==> config.mk <==
export PLATFORM = ihp-sg13g2
export DESIGN_NAME = wave_sweep_ctrl
export DESIGN_NICKNAME = d
export VERILOG_FILES = /design/src/rtl/wave_sweep_ctrl.sv
export SDC_FILE = /design/constraint.sdc
export NUM_CORES = 1
export LEC_CHECK = 0
export ABC_AREA = 1
export BUFFER_PORTS_ARGS = -buffer_cell sg13g2_buf_2
export CORE_MARGIN = 25
export CORE_UTILIZATION = 40
export CTS_CLUSTER_DIAMETER = 60
export DETAILED_ROUTE_END_ITERATION = 7
export MAX_ROUTING_LAYER = Metal4
export PLACE_DENSITY = 0.61
export SLEW_MARGIN = 5
export SYNTH_ARGS = -nofsm -noshare
export SYNTH_HDL_FRONTEND = slang
export SYNTH_SLANG_ARGS = --single-unit
==> constraint.sdc <==
create_clock -name clk -period 3.71 [get_ports clk]
set_input_delay 0.5565 -clock clk [delete_from_list [all_inputs] [get_ports clk]]
set_output_delay 0.5565 -clock clk [all_outputs]
set_load 0.05 [all_outputs]
==> src/rtl/wave_sweep_ctrl.sv <==
// wave_sweep_ctrl: sequencer that time-shares one combinational wave_unit
// across a 1-D array of N_CELLS cells stored as {u, du} words in an
// external single-port RAM with one-cycle read latency.
// A sliding window of registers holds the old neighbour values, so every
// cell in a sweep is computed from pre-update data.
// Optional feature macro: WAVE_SWEEP_ABORT_EN adds the abort/aborted ports.
module wave_sweep_ctrl #(
    parameter int N_CELLS = 64,
    parameter int AW      = 6,
    parameter int DW      = 16,
    parameter int SW      = 16
) (
    input  logic          clk,
    input  logic          rst_n,
    input  logic          start,
    input  logic [SW-1:0] n_steps,
`ifdef WAVE_SWEEP_ABORT_EN
    input  logic          abort,
    output logic          aborted,
`endif
    output logic          busy,
    output logic          done,
    output logic [SW-1:0] step_count,
    output logic [AW-1:0] mem_addr,
    output logic          mem_rd_en,
    output logic          mem_wr_en,
    output logic [DW-1:0] mem_wdata_u,
    output logic [DW-1:0] mem_wdata_du,
    input  logic [DW-1:0] mem_rdata_u,
    input  logic [DW-1:0] mem_rdata_du,
    output logic [DW-1:0] wu_u,
    output logic [DW-1:0] wu_du,
    output logic [DW-1:0] wu_uL,
    output logic [DW-1:0] wu_uR,
    input  logic [DW-1:0] wu_u_new,
    input  logic [DW-1:0] wu_du_new
);

    localparam logic [2:0] S_IDLE      = 3'd0;
    localparam logic [2:0] S_PRIME_RD  = 3'd1;
    localparam logic [2:0] S_PRIME_CAP = 3'd2;
    localparam logic [2:0] S_RD        = 3'd3;
    localparam logic [2:0] S_CAP       = 3'd4;
    localparam logic [2:0] S_WR        = 3'd5;
    localparam logic [2:0] S_DONE      = 3'd6;

    localparam logic [AW:0] LAST_IDX = (AW+1)'(N_CELLS - 1);

    logic [2:0]    state;
    logic [AW-1:0] idx;
    logic [SW-1:0] steps_total;
    logic [DW-1:0] w_l;
    logic [DW-1:0] w_u;
    logic [DW-1:0] w_du;
    logic [DW-1:0] w_r;
    logic [DW-1:0] w_rdu;
    logic          is_last;
    logic          abort_now;
    logic          sweep_final;

`ifdef WAVE_SWEEP_ABORT_EN
    logic abort_pend;
    // An abort seen in the current busy cycle takes effect at this very WR too
    assign abort_now = abort_pend | (busy & abort);
`else
    assign abort_now = 1'b0;
`endif

    assign is_last     = ({1'b0, idx} == LAST_IDX);
    assign sweep_final = ((step_count + SW'(1)) == steps_total);

    assign wu_u  = w_u;
    assign wu_du = w_du;
    assign wu_uL = w_l;
    assign wu_uR = w_r;

    // Main sequencer: state, cell index, step counter and neighbour window
    always_ff @(posedge clk) begin
        if (!rst_n) begin
            state       <= S_IDLE;
            idx         <= '0;
            steps_total <= '0;
            step_count  <= '0;
            w_l         <= '0;
            w_u         <= '0;
            w_du        <= '0;
            w_r         <= '0;
            w_rdu       <= '0;
`ifdef WAVE_SWEEP_ABORT_EN
            abort_pend  <= 1'b0;
            aborted     <= 1'b0;
`endif
        end else begin
`ifdef WAVE_SWEEP_ABORT_EN
            if (busy && abort) begin
                abort_pend <= 1'b1;
            end
`endif
            case (state)
                S_IDLE: begin
                    if (start) begin
                        step_count  <= '0;
                        steps_total <= n_steps;
`ifdef WAVE_SWEEP_ABORT_EN
                        abort_pend  <= 1'b0;
                        aborted     <= 1'b0;
`endif
                        if (n_steps != '0) begin
                            state <= S_PRIME_RD;
                        end else begin
                            state <= S_DONE;
                        end
                    end
                end
                S_PRIME_RD: begin
                    w_l   <= '0;
                    idx   <= '0;
                    state <= S_PRIME_CAP;
                end
                S_PRIME_CAP: begin
                    w_u   <= mem_rdata_u;
                    w_du  <= mem_rdata_du;
                    state <= S_RD;
                end
                S_RD: begin
                    state <= S_CAP;
                end
                S_CAP: begin
                    if (is_last) begin
                        w_r   <= '0;
                        w_rdu <= '0;
                    end else begin
                        w_r   <= mem_rdata_u;
                        w_rdu <= mem_rdata_du;
                    end
                    state <= S_WR;
                end
                S_WR: begin
                    w_l  <= w_u;
                    w_u  <= w_r;
                    w_du <= w_rdu;
                    if (!is_last) begin
                        idx   <= idx + AW'(1);
                        state <= abort_now ? S_DONE : S_RD;
                    end else begin
                        step_count <= step_count + SW'(1);
                        state      <= (abort_now || sweep_final) ? S_DONE : S_PRIME_RD;
                    end
`ifdef WAVE_SWEEP_ABORT_EN
                    if (abort_now) begin
                        aborted <= 1'b1;
                    end
`endif
                end
                S_DONE: begin
                    state <= S_IDLE;
                end
                default: begin
                    state <= S_IDLE;
                end
            endcase
        end
    end

    // RAM strobes, address and write data decoded from the current state
    always_comb begin
        busy         = 1'b0;
        done         = 1'b0;
        mem_addr     = '0;
        mem_rd_en    = 1'b0;
        mem_wr_en    = 1'b0;
        mem_wdata_u  = '0;
        mem_wdata_du = '0;
        case (state)
            S_PRIME_RD: begin
                busy      = 1'b1;
                mem_rd_en = 1'b1;
            end
            S_PRIME_CAP: begin
                busy = 1'b1;
            end
            S_RD: begin
                busy = 1'b1;
                if (is_last) begin
                    mem_addr = idx;
                end else begin
                    mem_addr  = idx + AW'(1);
                    mem_rd_en = 1'b1;
                end
            end
            S_CAP: begin
                busy = 1'b1;
            end
            S_WR: begin
                busy         = 1'b1;
                mem_addr     = idx;
                mem_wr_en    = 1'b1;
                mem_wdata_u  = wu_u_new;
                mem_wdata_du = wu_du_new;
            end
            S_DONE: begin
                done = 1'b1;
            end
            default: begin
                busy = 1'b0;
            end
        endcase
    end

endmodule

# Yosys cells after proc, flatten, opt, wreduce, memory -nomap -nowiden
# Cells that the tools add are included.
[classes] n_reduce_logical=8 muxes=23 n_eq_ne=10 add_sub_neg=2
[op_table] op="$pmux W16 S2" n=4
[op_table] op="$mux W16" n=6
[op_table] op="$pmux W6 S2" n=2
[op_table] op="$pmux W3 S6" n=1
[op_table] op="$add A16 B1 Y16 const B" n=1
[op_table] op="$eq A16 B16 Y1" n=1
[op_table] op="$reduce_bool A16 Y1" n=1
[op_table] op="$mux W3" n=4
[op_table] op="$eq A3 B3 Y1 const B" n=3
[op_table] op="$add A6 B1 Y6 const B" n=1
[op_table] op="$eq A3 B2 Y1 const B" n=2
[op_table] op="$eq A6 B6 Y1 const B" n=1
[op_table] op="$mux W6" n=1
[op_table] op="$reduce_bool A2 Y1" n=3
[op_table] op="$reduce_or A5 Y1" n=1
[op_table] op="$mux W1" n=4
[op_table] op="$ne A2 B2 Y1 const B" n=2
[op_table] op="$eq A3 B1 Y1 const B" n=1
[op_table] op="$logic_not A3 Y1" n=1
[op_table] op="$reduce_and A3 Y1" n=1
[op_table] op="$pmux W1 S2" n=1
[op_table] op="$reduce_and A2 Y1" n=1
[totals] elab_cells=52 input_bits=83 ff_bits=121 output_inout_bits=122

# Logic depth before layout (Yosys ltp)
# Gate-level depths: netlist of run 1.
[logic_depth] ltp_word=5 mapped_depth=18 mapped_depth_nobuf=17

# Worst setup path after synthesis of run 1
# No wires, ideal clock.
[synth_timing] path_type="register -> register" startpoint="reg step_count[0]" endpoint="reg state[1]" arrival_time_ns=1.766 path_slack_ns=1.820 path_stages_with_launch=16 required_time_ns=3.585 setup_time_ns=0.125 n_path_buf=1 synth_period_minus_slack_ns=1.890 cell_sequence="dfrbpq_1 buf_16 nand2_2 nor3_2 nand3_1 nor3_2 nand3_1 nor3_1 nand3_1 nand2b_1 nand2_1 nand2_1 nand3_1 nor2_1 nand3_1 a21oi_1"
[synth_via] elab_chain_len=5
[synth_lines] element="from (decl)" line="23" source="output logic [SW-1:0] step_count,"
[synth_lines] element="from (signal assigned)" line="146" source="step_count <= step_count + SW'(1);"
[synth_lines] element="$add A16 B1 Y16" line="70" source="assign sweep_final = ((step_count + SW'(1)) == steps_total);"
[synth_lines] element="$eq A16 B16 Y1" line="70"
[synth_lines] element="$mux W3" line="147" source="state <= (abort_now || sweep_final) ? S_DONE : S_PRIME_RD;"
[synth_lines] element="$mux W3" line="142" source="if (!is_last) begin"
[synth_lines] element="$pmux W3 S6" line="99" source="case (state)"
[synth_lines] element="to (signal assigned)" line="144" source="state <= abort_now ? S_DONE : S_RD;"
[synth_lines] element="to (signal assigned)" line="147"
[synth_lines] element="to (decl)" line="49" source="logic [2:0] state;"
# Every way passes these cells.
# A chain may end at the register's enable or synchronous reset.

# Worst setup path after layout of run 1
[layout_timing] startpoint="reg idx[1]" endpoint="out mem_addr[2]"
[layout_via] elab_chain_len=3 elab_cells_between_ends=4 cone_classes="add/sub: 1; eq/ne: 1; mux: 2"
[layout_lines] element="from (decl)" line="50" source="logic [AW-1:0] idx;"
[layout_lines] element="from (signal assigned)" line="143" source="idx <= idx + AW'(1);"
[layout_lines] element="$add A6 B1 Y6 or $eq A6 B6 Y1 (tied branches)" line="187, 69"
[layout_lines] element="$mux W6 (*)"
[layout_lines] element="$pmux W6 S2 (*)" line="174" source="case (state)"
[layout_lines] element="to (decl)" line="24" source="output logic [AW-1:0] mem_addr,"
# Every way passes the cells marked *; elsewhere a longest branch is shown, timed or not.

==> flow_summary.html, run 1 <==
<table>
<tr><th>Metric</th><th>Value</th></tr>
<tr><th colspan="2">Outcome</th></tr>
<tr><td>Outcome</td><td>finished, violations left</td></tr>
<tr><td>Failing checks</td><td>fanout limit</td></tr>
<tr><th colspan="2">Floorplanning</th></tr>
<tr><td>Floorplan die height</td><td>around 220 microns</td></tr>
<tr><td>Area of the die</td><td>49000 sq um</td></tr>
<tr><td>Placeable core area</td><td>28400 sq um</td></tr>
<tr><td>Floorplan row count</td><td>44</td></tr>
<tr><td>I/O pins</td><td>205</td></tr>
<tr><td>Die width</td><td>221 microns</td></tr>
<tr><td>Starting utilization of the core area</td><td>41.3%</td></tr>
<tr><td>Inserted tap cell count</td><td>0</td></tr>
<tr><th colspan="2">Place</th></tr>
<tr><td>Placed cells</td><td>between 1k and 1.5k</td></tr>
<tr><td>Dpl hpwl</td><td>24900 microns</td></tr>
<tr><td>Placed Area</td><td>~15000 sq um</td></tr>
<tr><td>Placer Congestion</td><td>0.751</td></tr>
<tr><td>Number of buffer cells added on primary ports</td><td>204</td></tr>
<tr><th colspan="2">Min path</th></tr>
<tr><td>Worst Hold Endpoint</td><td>wu_du[4]</td></tr>
<tr><td>Startpoint of the worst hold path</td><td>wu_du[4]</td></tr>
<tr><td>HP Class</td><td>reg -&gt; reg</td></tr>
<tr><td>Worst Hold Depth</td><td>2</td></tr>
<tr><th colspan="2">Finish</th></tr>
<tr><td>Final cell utilization of the core</td><td>56.5%</td></tr>
<tr><td>Non-Filler Cell Area, Final</td><td>16000 sq um</td></tr>
<tr><td>Filler Cells Inserted</td><td>around 1.7k</td></tr>
<tr><td>Leading cell type in the layout, fill and taps excluded</td><td>sg13g2_buf_2</td></tr>
<tr><td>Top library cells by usage in the layout, fill and taps aside</td><td>sg13g2_buf_2, sg13g2_nand2_1, sg13g2_dfrbpq_1, sg13g2_tiehi, sg13g2_a21oi_1</td></tr>
<tr><td>Antenna diode instance count</td><td>0</td></tr>
<tr><td>Final #Nets</td><td>between 1k and 1.5k</td></tr>
<tr><td>Proportion of layout cells with a drive suffix above 1</td><td>~22%</td></tr>
<tr><td>Non-filler instance count after layout</td><td>approximately 1.2k</td></tr>
<tr><td>Area grow syn2layout</td><td>36.6%</td></tr>
<tr><th colspan="2">Clocking</th></tr>
<tr><td>Post-CTS clock slew at the launch and capture registers of the worst setup and hold paths</td><td>roughly 0.02 ns</td></tr>
<tr><td>TritonCTS sink count</td><td>between 100 and 150</td></tr>
<tr><td>Number of buffers added by the clock tree synthesis step</td><td>between 40 and 50</td></tr>
<tr><td>Buffer cell driving the clock tree root</td><td>sg13g2_buf_8</td></tr>
<tr><td>Number of H-tree levels</td><td>5</td></tr>
<tr><td>Clock insertion delay at the later pin of the skew report</td><td>0.37 ns</td></tr>
<tr><td>Number of buffers between clock root and the deepest sink</td><td>3</td></tr>
<tr><td>Post-CTS Setup Bufs</td><td>0</td></tr>
<tr><td># resized after CTS</td><td>0</td></tr>
<tr><td>Clock tree from TritonCTS</td><td>done</td></tr>
<tr><td>Hold bufs inserted after CTS</td><td>0</td></tr>
<tr><th colspan="2">Yosys</th></tr>
<tr><td>Dominant combinational cell family by area after synthesis</td><td>simple AND/OR/NAND/NOR gates</td></tr>
<tr><td>Total number of yosys warnings</td><td>1</td></tr>
<tr><td>Basic-gate share of the synthesized area counting and, or, nand and nor cells</td><td>26.1%</td></tr>
<tr><td>Count of cell types in the netlist</td><td>27</td></tr>
<tr><td>Number of flip-flops and latches in the synthesized netlist</td><td>121</td></tr>
<tr><td>Synthesized-area fraction occupied by xor and xnor cells</td><td>1.48%</td></tr>
<tr><td>Mapped Area</td><td>approximately 12000 sq um</td></tr>
<tr><td>Area fraction in compound gates after synthesis</td><td>between 10% and 20%</td></tr>
<tr><td>Mux cell area share after synthesis</td><td>0%</td></tr>
<tr><td>Post-Synthesis Mean Instance Area</td><td>14.7 sq um</td></tr>
<tr><td>Synthesized instance count</td><td>800</td></tr>
<tr><td>Proportion of synthesized chip area in sequential cells</td><td>50.5%</td></tr>
<tr><th colspan="2">GRT</th></tr>
<tr><td>Remaining global-route overflow</td><td>0</td></tr>
<tr><td>Initial antenna violation count</td><td>0</td></tr>
<tr><td>Global-route wire length before repair</td><td>~46000 microns</td></tr>
<tr><td>Pin count of the biggest net entering global routing</td><td>17</td></tr>
<tr><td>Global-route usage over all layers</td><td>approximately 12%</td></tr>
<tr><td>Via count of the first global-routing pass</td><td>6691</td></tr>
<tr><th colspan="2">Power and ir drop</th></tr>
<tr><td>Lkg Pwr</td><td>around 860 nW</td></tr>
<tr><td>IR drop worst, VDD</td><td>10.9 mV</td></tr>
<tr><td>Pwr per Cell Area</td><td>244 nW/um^2</td></tr>
<tr><th colspan="2">Setup path</th></tr>
<tr><td>Type of element launching the critical path</td><td>flip-flop</td></tr>
<tr><td>Length in cells of the worst reg-to-reg path</td><td>12</td></tr>
<tr><td>Kind of capture point of the worst setup path</td><td>output port</td></tr>
<tr><td>Slowest-stage cell, CP</td><td>sg13g2_nand3_1</td></tr>
<tr><td>R2r setup slk</td><td>~1.7 ns</td></tr>
<tr><td>Beginning of the worst register-to-register path</td><td>idx[1]</td></tr>
<tr><td>Cells along the critical path</td><td>nand3_1 &gt; nor2_1 &gt; nand3_1 &gt; inv_1 &gt; a21o_1 &gt; nand2_1 &gt; o21ai_1 &gt; buf_2</td></tr>
<tr><td>Dominant cell type by count on the critical path</td><td>sg13g2_nand3_1</td></tr>
<tr><td>Endpoint of the worst-slack reg-to-reg timing path</td><td>state[2]</td></tr>
<tr><td>Critical path data required time</td><td>3.15 ns</td></tr>
<tr><td>Type of the worst setup path</td><td>reg -&gt; out</td></tr>
<tr><td>Top fanout value on the critical path</td><td>8</td></tr>
<tr><td>Stage delay of the slowest cell on the critical path</td><td>approximately 0.31 ns</td></tr>
<tr><td>Data arrival time of the critical path</td><td>1.79 ns</td></tr>
<tr><th colspan="2">Timing</th></tr>
<tr><td>Measured slew at the worst slew-check pin</td><td>0.421 ns</td></tr>
<tr><td>TNS Setup</td><td>0 ns</td></tr>
<tr><td>Max-slew violations</td><td>0</td></tr>
<tr><td>Relative max-transition margin</td><td>83.2%</td></tr>
<tr><td>Clock Skew</td><td>0.00429 ns</td></tr>
<tr><td>Number of setup violations in the final report</td><td>0</td></tr>
<tr><td>Final hold slack</td><td>about 0.30 ns</td></tr>
<tr><td>Peak Freq</td><td>about 430 MHz</td></tr>
<tr><td>Number of max-fanout violations in the final report</td><td>1</td></tr>
<tr><td>Fin. Hold Viols</td><td>0</td></tr>
<tr><td>Period utilisation layout</td><td>63.4%</td></tr>
<tr><td>Unrepaired setup endpoints after global routing</td><td>false</td></tr>
<tr><td>Time the worst path needs with I/O delays and setup</td><td>2.35 ns</td></tr>
<tr><th colspan="2">Run</th></tr>
<tr><td>MaxCap Viol Count</td><td>0</td></tr>
<tr><th colspan="2">Detailed routing</th></tr>
<tr><td>Vias after detailed routing</td><td>around 6.3k</td></tr>
<tr><td>Number of vias per cell</td><td>5.23</td></tr>
<tr><td>Metal4 routed wirelength</td><td>a little under 500 microns</td></tr>
<tr><td>Detailed Route WL</td><td>approximately 31000 microns</td></tr>
<tr><td>Metal3 wire length</td><td>13800 microns</td></tr>
<tr><td>DRT Pass-1 Iters</td><td>4</td></tr>
<tr><td>Number of DRC markers after the initial detailed-route iteration</td><td>284</td></tr>
<tr><td>Wire length per cell after detailed routing</td><td>about 26 microns</td></tr>
<tr><td>Number of nets still failing antenna checks after routing</td><td>0</td></tr>
<tr><td>Sum of routed wire segments on Metal2</td><td>approximately 16000 microns</td></tr>
<tr><td>Post-route DRC</td><td>0</td></tr>
</table>
## critical path, delay by kind of cell (launching register included)
family                 cells  cell delay, ns
AO/OA/AOI/OAI              2            0.19
flip-flops                 1            0.22
buffers and inverters      2            0.38
AND/OR/NAND/NOR            4            0.63
## report_power, final
group / total, mW / internal [mW] / switching, mW
logic: 0.269 / 0.0951 / 0.174
clock network: 1.79 / 1.28 / 0.508
registers: 1.85 / 1.83 / 0.0208
total: 3.91 / 3.21 / 0.703
## state kept, by name, indices dropped and copies added (netlist names)
| signal | cells |
|---|---|
| wu_u | 16 |
| w_rdu | 16 |
| idx | 6 |
| state | 3 |
| wu_uL | 16 |
| step_count | 16 |
| steps_total | 16 |
| wu_du | 16 |
| wu_uR | 16 |
## cell families after synthesis
family,Yosys count
DFF,121
buffers and inverters,112
xor gates and xnor gates,12
and+or+nand+nor,364
other,1
AOI/OAI and AO/OA,190
## how the worst max path moves through the flow
| stage | slack, ns | from | depth (start not counted) | endpoint |
|---|---|---|---|---|
| after floorplan | 1.82 | step_count[0] | 15 | state[1] |
| final | 1.36 | idx[1] | 8 | mem_addr[2] |
| after detailed placement | 1.67 | idx[1] | 12 | state[1] |
| after global placement | 1.75 | state[2] | 10 | wu_u[6] |
| after global routing | 1.16 | state[0] | 10 | mem_wdata_u[1] |
| after CTS | 1.34 | idx[1] | 8 | mem_addr[2] |
## cells in the mapped netlist
cell / instances / area [sq um]
sg13g2_buf_16: 1 / 45.4
sg13g2_dfrbpq_1: 121 / 5930
sg13g2_nor3_1: 10 / 90.7
sg13g2_nand3_1: 54 / 490
sg13g2_xor2_1: 1 / 14.5
sg13g2_a21o_1: 1 / 12.7
sg13g2_nor2_2: 1 / 10.9
sg13g2_a21oi_1: 100 / 907
sg13g2_nor3_2: 5 / 81.6
sg13g2_buf_4: 2 / 29.0
sg13g2_buf_8: 2 / 47.2
sg13g2_tiehi: 1 / 7.26
sg13g2_nor2b_1: 35 / 318
sg13g2_and3_1: 1 / 12.7
sg13g2_nand2b_1: 68 / 617
sg13g2_nand2_2: 8 / 87.1
sg13g2_nor2_1: 46 / 334
sg13g2_inv_1: 59 / 321
sg13g2_nand2_1: 127 / 922
sg13g2_a221oi_1: 1 / 14.5
sg13g2_o21ai_1: 61 / 553
sg13g2_nand3b_1: 1 / 12.7
sg13g2_xnor2_1: 11 / 160
sg13g2_a22oi_1: 27 / 293
sg13g2_nor4_1: 4 / 43.5
sg13g2_nand4_1: 4 / 43.5
sg13g2_buf_1: 48 / 348
## routing by layer
layer | part of all wire [%] | track usage [%] | up-vias
Metal1 | - | - | 3404
Metal5 | 0 | - | -
Metal4 | 1.6 | 0 | 0
Metal3 | 45 | 13.5 | 68
Metal2 | 54 | 20.4 | 2787
## cell type report
type / count / area [sq um] / share of cell area (%)
Sequential cell: 121 / 5930 / 36.9
Multi-Input combinational cell: 566 / 5020 / 31.3
Clock inverter: 7 / 38.1 / 0.237
Timing Repair Buffer: 274 / 2360 / 14.7
Clock buffer: 49 / 1500 / 9.37
Inverter: 59 / 321 / 2.00
Tie cell: 121 / 878 / 5.47
## stage by stage
step | total power [mW] | worst slack (ns)
detailed placement | 2.13 | 1.67
CTS | 3.93 | 1.34
floorplan | 2.03 | 1.82
global route | 4.03 | 1.16
finish | 3.91 | 1.36
global placement | 2.13 | 1.75
(Power assumes the default switching activity.)
==> run 2: changes to the inputs <==
--- a/config.mk
+++ b/config.mk
@@ -12,7 +12,7 @@
 export CTS_CLUSTER_DIAMETER = 60
 export DETAILED_ROUTE_END_ITERATION = 7
 export MAX_ROUTING_LAYER = Metal4
-export PLACE_DENSITY = 0.61
+export PLACE_DENSITY = 0.64
 export SLEW_MARGIN = 5
 export SYNTH_ARGS = -nofsm -noshare
 export SYNTH_HDL_FRONTEND = slang
==> constraint.sdc (replaced) <==
create_clock -name clk -period 2.1 [get_ports clk]
set_input_delay 0.315 -clock clk [delete_from_list [all_inputs] [get_ports clk]]
set_output_delay 0.315 -clock clk [all_outputs]
set_load 0.05 [all_outputs]
==> run 2 against run 1 <==
Compared with the run above: the flow still finishes with violations (fanout limit); setup slack got worse by 1.2 ns; highest routed layer unchanged; non-clock buffer count is 12 higher; final area is 0.81% higher; routed wire length decreased by 1.1%; sequential share of layout area shrank 0.28 points; largest cell class unchanged; global-route usage shrank 0.18 points; combinational power grew 78%; flip-flop and latch count is the same; critical path depth is the same; die area is the same.
==> flow_summary.html, run 2 (synthesis results as in run 1) <==
<table>
<tr><th>Metric</th><th>Value</th></tr>
<tr><th colspan="2">Finish</th></tr>
<tr><td>Filler Cells Inserted</td><td>1642</td></tr>
<tr><td>Area grow syn2layout</td><td>37.7%</td></tr>
<tr><td>Area of the multi-input gates</td><td>5030 sq um</td></tr>
<tr><td>FF/Latch Area</td><td>approximately 5900 sq um</td></tr>
<tr><td>Final cell utilization of the core</td><td>56.9%</td></tr>
<tr><td>Final #Nets</td><td>1287</td></tr>
<tr><td>Non-Filler Cell Area, Final</td><td>approximately 16000 sq um</td></tr>
<tr><td>Leading cell type in the layout, fill and taps excluded</td><td>sg13g2_buf_2</td></tr>
<tr><td>Antenna diode instance count</td><td>0</td></tr>
<tr><td>Top library cells by usage in the layout, fill and taps aside</td><td>sg13g2_buf_2, sg13g2_nand2_1, sg13g2_tiehi</td></tr>
<tr><td>Proportion of layout cells with a drive suffix above 1</td><td>23.2%</td></tr>
<tr><th colspan="2">Detailed routing</th></tr>
<tr><td>Number of nets still failing antenna checks after routing</td><td>0</td></tr>
<tr><td>Wire length per cell after detailed routing</td><td>25.1 microns</td></tr>
<tr><td>Post-route DRC</td><td>0</td></tr>
<tr><td>DRT Pass-1 Iters</td><td>4</td></tr>
<tr><td>Number of DRC markers after the initial detailed-route iteration</td><td>270</td></tr>
<tr><td>Vias after detailed routing</td><td>6391</td></tr>
<tr><td>Detailed Route WL</td><td>30400 microns</td></tr>
<tr><td>Metal3 wire length</td><td>between 10000 and 15000 microns</td></tr>
<tr><td>Metal4 routed wirelength</td><td>656 microns</td></tr>
<tr><td>Number of vias per cell</td><td>5.29</td></tr>
<tr><td>Sum of routed wire segments on Metal2</td><td>roughly 16000 microns</td></tr>
<tr><td>Highest routed layer</td><td>Metal4</td></tr>
<tr><th colspan="2">Setup path</th></tr>
<tr><td>Type of the worst setup path</td><td>reg -&gt; out</td></tr>
<tr><td>Critical path data required time</td><td>1.78 ns</td></tr>
<tr><td>Kind of capture point of the worst setup path</td><td>output port</td></tr>
<tr><td>Cells along the critical path</td><td>nand3_1 &gt; nor2_2 &gt; nand3_1 &gt; inv_1 &gt; a21o_1 &gt; nand2_1 &gt; o21ai_1 &gt; buf_4</td></tr>
<tr><td>R2r setup slk</td><td>0.22 ns</td></tr>
<tr><td>Beginning of the worst register-to-register path</td><td>step_count[2]</td></tr>
<tr><td>Slowest-stage cell, CP</td><td>sg13g2_dfrbpq_1</td></tr>
<tr><td>Length in cells of the worst reg-to-reg path</td><td>13</td></tr>
<tr><td>Stage delay of the slowest cell on the critical path</td><td>~0.22 ns</td></tr>
<tr><td>Top fanout value on the critical path</td><td>5</td></tr>
<tr><td>Dominant cell type by count on the critical path</td><td>sg13g2_nand3_1</td></tr>
<tr><td>Data arrival time of the critical path</td><td>1.61 ns</td></tr>
<tr><td>Type of element launching the critical path</td><td>flip-flop</td></tr>
<tr><td>Endpoint of the worst-slack reg-to-reg timing path</td><td>state[1]</td></tr>
<tr><th colspan="2">Timing</th></tr>
<tr><td>Peak Freq</td><td>approximately 520 MHz</td></tr>
<tr><td>Number of max-fanout violations in the final report</td><td>1</td></tr>
<tr><td>Measured slew at the worst slew-check pin</td><td>roughly 0.34 ns</td></tr>
<tr><td>Clock Skew</td><td>0.00738 ns</td></tr>
<tr><td>Max-slew violations</td><td>0</td></tr>
<tr><td>Number of setup violations in the final report</td><td>0</td></tr>
<tr><td>Period utilisation layout</td><td>between 90% and 100%</td></tr>
<tr><td>Relative max-transition margin</td><td>86.4%</td></tr>
<tr><td>Fin. Hold Viols</td><td>0</td></tr>
<tr><td>TNS Setup</td><td>0 ns</td></tr>
<tr><td>Unrepaired setup endpoints after global routing</td><td>false</td></tr>
<tr><td>Time the worst path needs with I/O delays and setup</td><td>just under 2 ns</td></tr>
<tr><th colspan="2">GRT</th></tr>
<tr><td>Initial antenna violation count</td><td>0</td></tr>
<tr><td>Pin count of the biggest net entering global routing</td><td>17</td></tr>
<tr><td>Via count of the first global-routing pass</td><td>6620</td></tr>
<tr><td>Global-route wire length before repair</td><td>roughly 45000 microns</td></tr>
<tr><td>Global-route usage over all layers</td><td>11.3%</td></tr>
<tr><td>Remaining global-route overflow</td><td>0</td></tr>
<tr><th colspan="2">Min path</th></tr>
<tr><td>Startpoint of the worst hold path</td><td>mem_rdata_du[10]</td></tr>
<tr><td>HP Class</td><td>in -&gt; reg</td></tr>
<tr><td>Worst Hold Endpoint</td><td>w_rdu[10]</td></tr>
<tr><td>Worst Hold Depth</td><td>3</td></tr>
<tr><th colspan="2">Clocking</th></tr>
<tr><td>Post-CTS clock slew at the launch and capture registers of the worst setup and hold paths</td><td>0.02 ns</td></tr>
<tr><td>Clock tree from TritonCTS</td><td>done</td></tr>
<tr><td>Buffer cell driving the clock tree root</td><td>sg13g2_buf_8</td></tr>
<tr><td>Hold bufs inserted after CTS</td><td>0</td></tr>
<tr><td>Number of buffers added by the clock tree synthesis step</td><td>just under 50</td></tr>
<tr><td>Number of buffers between clock root and the deepest sink</td><td>3</td></tr>
<tr><td>Number of H-tree levels</td><td>5</td></tr>
<tr><td>Clock insertion delay at the later pin of the skew report</td><td>roughly 0.37 ns</td></tr>
<tr><td>TritonCTS sink count</td><td>121</td></tr>
<tr><th colspan="2">Outcome</th></tr>
<tr><td>Outcome</td><td>finished, violations left</td></tr>
<tr><td>Failing checks</td><td>fanout limit</td></tr>
<tr><th colspan="2">Floorplanning</th></tr>
<tr><td>Floorplan row count</td><td>44</td></tr>
<tr><td>Inserted tap cell count</td><td>0</td></tr>
<tr><td>Die width</td><td>221 microns</td></tr>
<tr><td>Starting utilization of the core area</td><td>41.3%</td></tr>
<tr><td>Area of the die</td><td>49000 sq um</td></tr>
<tr><td>Floorplan die height</td><td>221 microns</td></tr>
<tr><td>I/O pins</td><td>205</td></tr>
<tr><td>Placeable core area</td><td>28400 sq um</td></tr>
<tr><th colspan="2">Power and ir drop</th></tr>
<tr><td>Pwr per Cell Area</td><td>427 nW/um^2</td></tr>
<tr><td>IR drop worst, VDD</td><td>6.41 mV</td></tr>
<tr><td>Lkg Pwr</td><td>~850 nW</td></tr>
<tr><th colspan="2">Place</th></tr>
<tr><td>Placer Congestion</td><td>0.759</td></tr>
<tr><td>Placed Area</td><td>14600 sq um</td></tr>
<tr><td>Number of buffer cells added on primary ports</td><td>204</td></tr>
<tr><td>Dpl hpwl</td><td>24500 microns</td></tr>
<tr><th colspan="2">Run</th></tr>
<tr><td>MaxCap Viol Count</td><td>0</td></tr>
</table>
run 2: metrics by stage:
| stage | std cells | worst slack (ns) | hold WS [ns] | power [mW] |
|---|---|---|---|---|
| after floorplan | 920 | 0.210 | 0.279 | 3.59 |
| after global routing | 1209 | 0.00392 | 0.107 | 7.12 |
| after CTS | 1206 | 0.0314 | 0.109 | 6.94 |
| final | 1209 | 0.174 | 0.129 | 6.91 |
| after detailed placement | 1150 | 0.172 | 0.295 | 3.77 |
| after global placement | 1150 | 0.238 | 0.292 | 3.77 |
run 2: repair_timing:
action                     4_1_cts  5_1_grt
setup buffers                    0        4
setup endpoints to repair        0       36
gates resized for setup          0       13
run 2: area by class of cell:
type,instances,share of cell area (%)
Multi-Input combinational cell,566,31.1
Sequential cell,121,36.7
Tie cell,121,5.43
Clock inverter,7,0.236
Inverter,59,2.02
Clock buffer,49,9.30
Timing Repair Buffer,286,15.3
run 2: routing by layer:
layer   global-route usage [%]  vias up
Metal2                    19.8     2848
Metal4                   0.235        0
Metal5                       -        -
Metal3                    13.3      105
Metal1                       -     3438
run 2: worst max-delay path by stage:
| stage | startpoint | endpoint | slack (ns) |
|---|---|---|---|
| after CTS | state[0] | mem_wdata_du[3] | 0.03 |
| after floorplan | step_count[0] | state[1] | 0.21 |
| after global routing | state[0] | mem_wdata_u[6] | 0.004 |
| final | idx[1] | mem_addr[2] | 0.17 |
| after global placement | step_count[0] | state[2] | 0.24 |
| after detailed placement | step_count[0] | state[1] | 0.17 |
run 2: critical path, delay by kind of cell, from the launching register on:
family | cells | cell delay, ns
AND/OR/NAND/NOR | 4 | 0.48
AO/OA/AOI/OAI | 2 | 0.19
buffers and inverters | 2 | 0.35
flip-flops | 1 | 0.22
run 2: where the power goes:
group	internal [mW]	switching (mW)
logic	0.170	0.309
registers	3.24	0.0361
clock network	2.26	0.899
==> run 3: changes to the inputs <==
--- a/config.mk
+++ b/config.mk
@@ -7,12 +7,14 @@
 export LEC_CHECK = 0
 export ABC_AREA = 1
 export BUFFER_PORTS_ARGS = -buffer_cell sg13g2_buf_2
+export CELL_PAD_IN_SITES_DETAIL_PLACEMENT = 0
+export CELL_PAD_IN_SITES_GLOBAL_PLACEMENT = 1
 export CORE_MARGIN = 25
-export CORE_UTILIZATION = 40
+export CORE_UTILIZATION = 37
 export CTS_CLUSTER_DIAMETER = 60
 export DETAILED_ROUTE_END_ITERATION = 7
 export MAX_ROUTING_LAYER = Metal4
-export PLACE_DENSITY = 0.64
+export PLACE_DENSITY = 0.76
 export SLEW_MARGIN = 5
 export SYNTH_ARGS = -nofsm -noshare
 export SYNTH_HDL_FRONTEND = slang
==> run 3 against run 2 <==
Compared with the run above: highest routed layer unchanged; critical path depth grew 1; utilization shrank 4.1 points; worst hold slack lost 0.0024 ns; the flow still finishes with violations (fanout limit).
==> flow_summary.html, run 3 (synthesis results as in run 1) <==
<table>
<tr><th>Metric</th><th>Value</th></tr>
<tr><th colspan="2">Place</th></tr>
<tr><td>Placed cells</td><td>1158</td></tr>
<tr><td>Number of buffer cells added on primary ports</td><td>around 200</td></tr>
<tr><td>Placed Area</td><td>14700 sq um</td></tr>
<tr><td>Dpl hpwl</td><td>24800 microns</td></tr>
<tr><td>Placer Congestion</td><td>a little over 0.7</td></tr>
<tr><th colspan="2">Run</th></tr>
<tr><td>MaxCap Viol Count</td><td>0</td></tr>
<tr><th colspan="2">GRT</th></tr>
<tr><td>Initial antenna violation count</td><td>0</td></tr>
<tr><td>Via count of the first global-routing pass</td><td>around 6.5k</td></tr>
<tr><td>Global-route wire length before repair</td><td>~45000 microns</td></tr>
<tr><td>Remaining global-route overflow</td><td>0</td></tr>
<tr><td>Pin count of the biggest net entering global routing</td><td>17</td></tr>
<tr><td>Global-route usage over all layers</td><td>10.7%</td></tr>
<tr><th colspan="2">Setup path</th></tr>
<tr><td>Type of element launching the critical path</td><td>flip-flop</td></tr>
<tr><td>Slowest-stage cell, CP</td><td>sg13g2_dfrbpq_1</td></tr>
<tr><td>Critical path data required time</td><td>about 1.8 ns</td></tr>
<tr><td>CP delay by family, top</td><td>simple AND/OR/NAND/NOR gates</td></tr>
<tr><td>Worst Setup SP</td><td>idx[1]</td></tr>
<tr><td>Dominant cell type by count on the critical path</td><td>sg13g2_nand3_1</td></tr>
<tr><td>Worst setup path end</td><td>mem_addr[2]</td></tr>
<tr><td>Endpoint of the worst-slack reg-to-reg timing path</td><td>state[2]</td></tr>
<tr><td>CP Depth</td><td>9</td></tr>
<tr><td>Type of the worst setup path</td><td>reg -&gt; out</td></tr>
<tr><td>Beginning of the worst register-to-register path</td><td>step_count[1]</td></tr>
<tr><td>Length in cells of the worst reg-to-reg path</td><td>13</td></tr>
<tr><td>R2r setup slk</td><td>0.29 ns</td></tr>
<tr><td>Top fanout value on the critical path</td><td>5</td></tr>
<tr><td>CP bufs+invs</td><td>3</td></tr>
<tr><td>Data arrival time of the critical path</td><td>1.57 ns</td></tr>
<tr><td>Stage delay of the slowest cell on the critical path</td><td>0.22 ns</td></tr>
<tr><td>Cells along the critical path</td><td>nand3_1 &gt; nor2_2 &gt; nand3_1 &gt; inv_1 &gt; buf_1 &gt; a21o_1 &gt; nand2_1 &gt; o21ai_1 &gt; buf_2</td></tr>
<tr><td>Kind of capture point of the worst setup path</td><td>output port</td></tr>
<tr><th colspan="2">Clocking</th></tr>
<tr><td>Post-CTS clock slew at the launch and capture registers of the worst setup and hold paths</td><td>approximately 0.020 ns</td></tr>
<tr><td>Hold bufs inserted after CTS</td><td>0</td></tr>
<tr><td>TritonCTS sink count</td><td>121</td></tr>
<tr><td>Clock tree from TritonCTS</td><td>done</td></tr>
<tr><td>Number of H-tree levels</td><td>5</td></tr>
<tr><td>Clock insertion delay at the later pin of the skew report</td><td>0.37 ns</td></tr>
<tr><td>Buffer cell driving the clock tree root</td><td>sg13g2_buf_8</td></tr>
<tr><td>Number of buffers between clock root and the deepest sink</td><td>3</td></tr>
<tr><td>Number of buffers added by the clock tree synthesis step</td><td>just under 50</td></tr>
<tr><th colspan="2">Finish</th></tr>
<tr><td>Leading cell type in the layout, fill and taps excluded</td><td>sg13g2_buf_2</td></tr>
<tr><td>Antenna diode instance count</td><td>0</td></tr>
<tr><td>Non-Filler Cell Area, Final</td><td>around 16000 sq um</td></tr>
<tr><td>Area grow syn2layout</td><td>38.9%</td></tr>
<tr><td>Proportion of layout cells with a drive suffix above 1</td><td>23.1%</td></tr>
<tr><td>Final #Nets</td><td>1301</td></tr>
<tr><td>Filler Cells Inserted</td><td>1848</td></tr>
<tr><td>FF/Latch Area</td><td>around 6000 sq um</td></tr>
<tr><td>Non-filler instance count after layout</td><td>1223</td></tr>
<tr><td>Top library cells by usage in the layout, fill and taps aside</td><td>sg13g2_buf_2, sg13g2_nand2_1, sg13g2_tiehi</td></tr>
<tr><td>Final cell utilization of the core</td><td>52.8%</td></tr>
<tr><td>Area of the multi-input gates</td><td>5020 sq um</td></tr>
<tr><th colspan="2">Timing</th></tr>
<tr><td>Number of max-fanout violations in the final report</td><td>1</td></tr>
<tr><td>Number of setup violations in the final report</td><td>0</td></tr>
<tr><td>Period utilisation layout</td><td>approximately 90%</td></tr>
<tr><td>Measured slew at the worst slew-check pin</td><td>0.486 ns</td></tr>
<tr><td>Max-slew violations</td><td>0</td></tr>
<tr><td>Peak Freq</td><td>about 530 MHz</td></tr>
<tr><td>Relative max-transition margin</td><td>~80%</td></tr>
<tr><td>Time the worst path needs with I/O delays and setup</td><td>1.88 ns</td></tr>
<tr><td>Clock Skew</td><td>roughly 0.0035 ns</td></tr>
<tr><td>TNS Setup</td><td>0 ns</td></tr>
<tr><td>Unrepaired setup endpoints after global routing</td><td>false</td></tr>
<tr><td>Fin. Hold Viols</td><td>0</td></tr>
<tr><th colspan="2">Floorplanning</th></tr>
<tr><td>I/O pins</td><td>205</td></tr>
<tr><td>Floorplan die height</td><td>228 microns</td></tr>
<tr><td>Floorplan row count</td><td>46</td></tr>
<tr><td>Die width</td><td>228 microns</td></tr>
<tr><td>Area of the die</td><td>52100 sq um</td></tr>
<tr><td>Inserted tap cell count</td><td>0</td></tr>
<tr><td>Placeable core area</td><td>~31000 sq um</td></tr>
<tr><td>Starting utilization of the core area</td><td>38.0%</td></tr>
<tr><th colspan="2">Power and ir drop</th></tr>
<tr><td>Reported net switching power</td><td>1.24 mW</td></tr>
<tr><td>Switching power as a share of total power</td><td>18.0%</td></tr>
<tr><td>Combinational Power Share</td><td>around 7.0%</td></tr>
<tr><td>Pwr per Cell Area</td><td>between 400 and 500 nW/um^2</td></tr>
<tr><td>IR drop worst, VDD</td><td>6.60 mV</td></tr>
<tr><td>Lkg Pwr</td><td>991 nW</td></tr>
<tr><td>Clk network pwr share</td><td>45.7%</td></tr>
<tr><td>Sequential group share of total power</td><td>47.3%</td></tr>
<tr><td>Total Power</td><td>6.92 mW</td></tr>
<tr><td>Internal power</td><td>5.67 mW</td></tr>
<tr><th colspan="2">Detailed routing</th></tr>
<tr><td>Number of vias per cell</td><td>5.14</td></tr>
<tr><td>Number of nets still failing antenna checks after routing</td><td>0</td></tr>
<tr><td>Detailed Route WL</td><td>roughly 30000 microns</td></tr>
<tr><td>Post-route DRC</td><td>0</td></tr>
<tr><td>DRT Pass-1 Iters</td><td>4</td></tr>
<tr><td>Number of DRC markers after the initial detailed-route iteration</td><td>approximately 220</td></tr>
<tr><td>Vias after detailed routing</td><td>between 6k and 7k</td></tr>
<tr><td>Wire length per cell after detailed routing</td><td>24.9 microns</td></tr>
<tr><th colspan="2">Min path</th></tr>
<tr><td>HP Class</td><td>in -&gt; reg</td></tr>
<tr><th colspan="2">Outcome</th></tr>
<tr><td>Failing checks</td><td>fanout limit</td></tr>
<tr><td>Outcome</td><td>finished, violations left</td></tr>
</table>
==> run 3: changes by cell type in the layout (fill, tap and decap cells not counted), sizes merged <==
cell,delta
buf,+14
==> run 3: worst min path at each step <==
stage                startpoint              to  slack (ns)  depth (start not counted)
2_1_floorplan    steps_total[2]  steps_total[2]        0.28                          2
3_3_place_gp          wu_du[12]       wu_du[12]        0.29                          2
3_5_place_dp     steps_total[3]  steps_total[3]        0.30                          2
4_1_cts        mem_rdata_du[10]       w_rdu[10]        0.10                          3
5_1_grt          mem_rdata_u[2]        wu_uR[2]         0.1                          3
6_report             n_steps[6]  steps_total[6]        0.13                          3
==> run 3: layer usage <==
layer | wire length, microns | vias up | global-route usage (%)
Metal5 | 0 | - | -
Metal1 | - | 3456 | -
Metal4 | 388 | 0 | 0.110
Metal2 | 17100 | 2780 | 19.4
Metal3 | 12900 | 52 | 12.1
==> run 3: power groups by stage <==
stage / Clock, mW / Combinational (mW) / Sequential (mW)
2_1_floorplan: 0 / 0.249 / 3.34
3_3_place_gp: 0 / 0.480 / 3.30
3_5_place_dp: 0 / 0.480 / 3.30
4_1_cts: 3.20 / 0.483 / 3.27
5_1_grt: 3.33 / 0.533 / 3.28
6_report: 3.16 / 0.482 / 3.27
==> run 3: area by class of cell <==
type / instances / area share (%)
timing repair buffer: 300 / 16.0
clock inverter: 7 / 0.234
clock buffer: 49 / 9.22
tie: 121 / 5.38
inverter: 59 / 1.98
multi-input combinational: 566 / 30.8
sequential: 121 / 36.4
==> run 3: worst min-delay path, cell delays in order <==
cell and delay (ns):
sg13g2_buf_2 0.07, sg13g2_inv_1 0.03, sg13g2_a21oi_1 0.05
==> run 3: what timing repair did <==
action,4_1_cts,5_1_grt
resized for setup,0,8
endpoints found under the setup margin,0,25
setup buffers,0,9
==> run 3: through the flow <==
stage	setup WS [ns]	hold WS [ns]
floorplan	0.210	0.279
global placement	0.253	0.294
detailed placement	0.210	0.296
CTS	0.0163	0.105
global route	0.0164	0.0959
finish	0.215	0.127
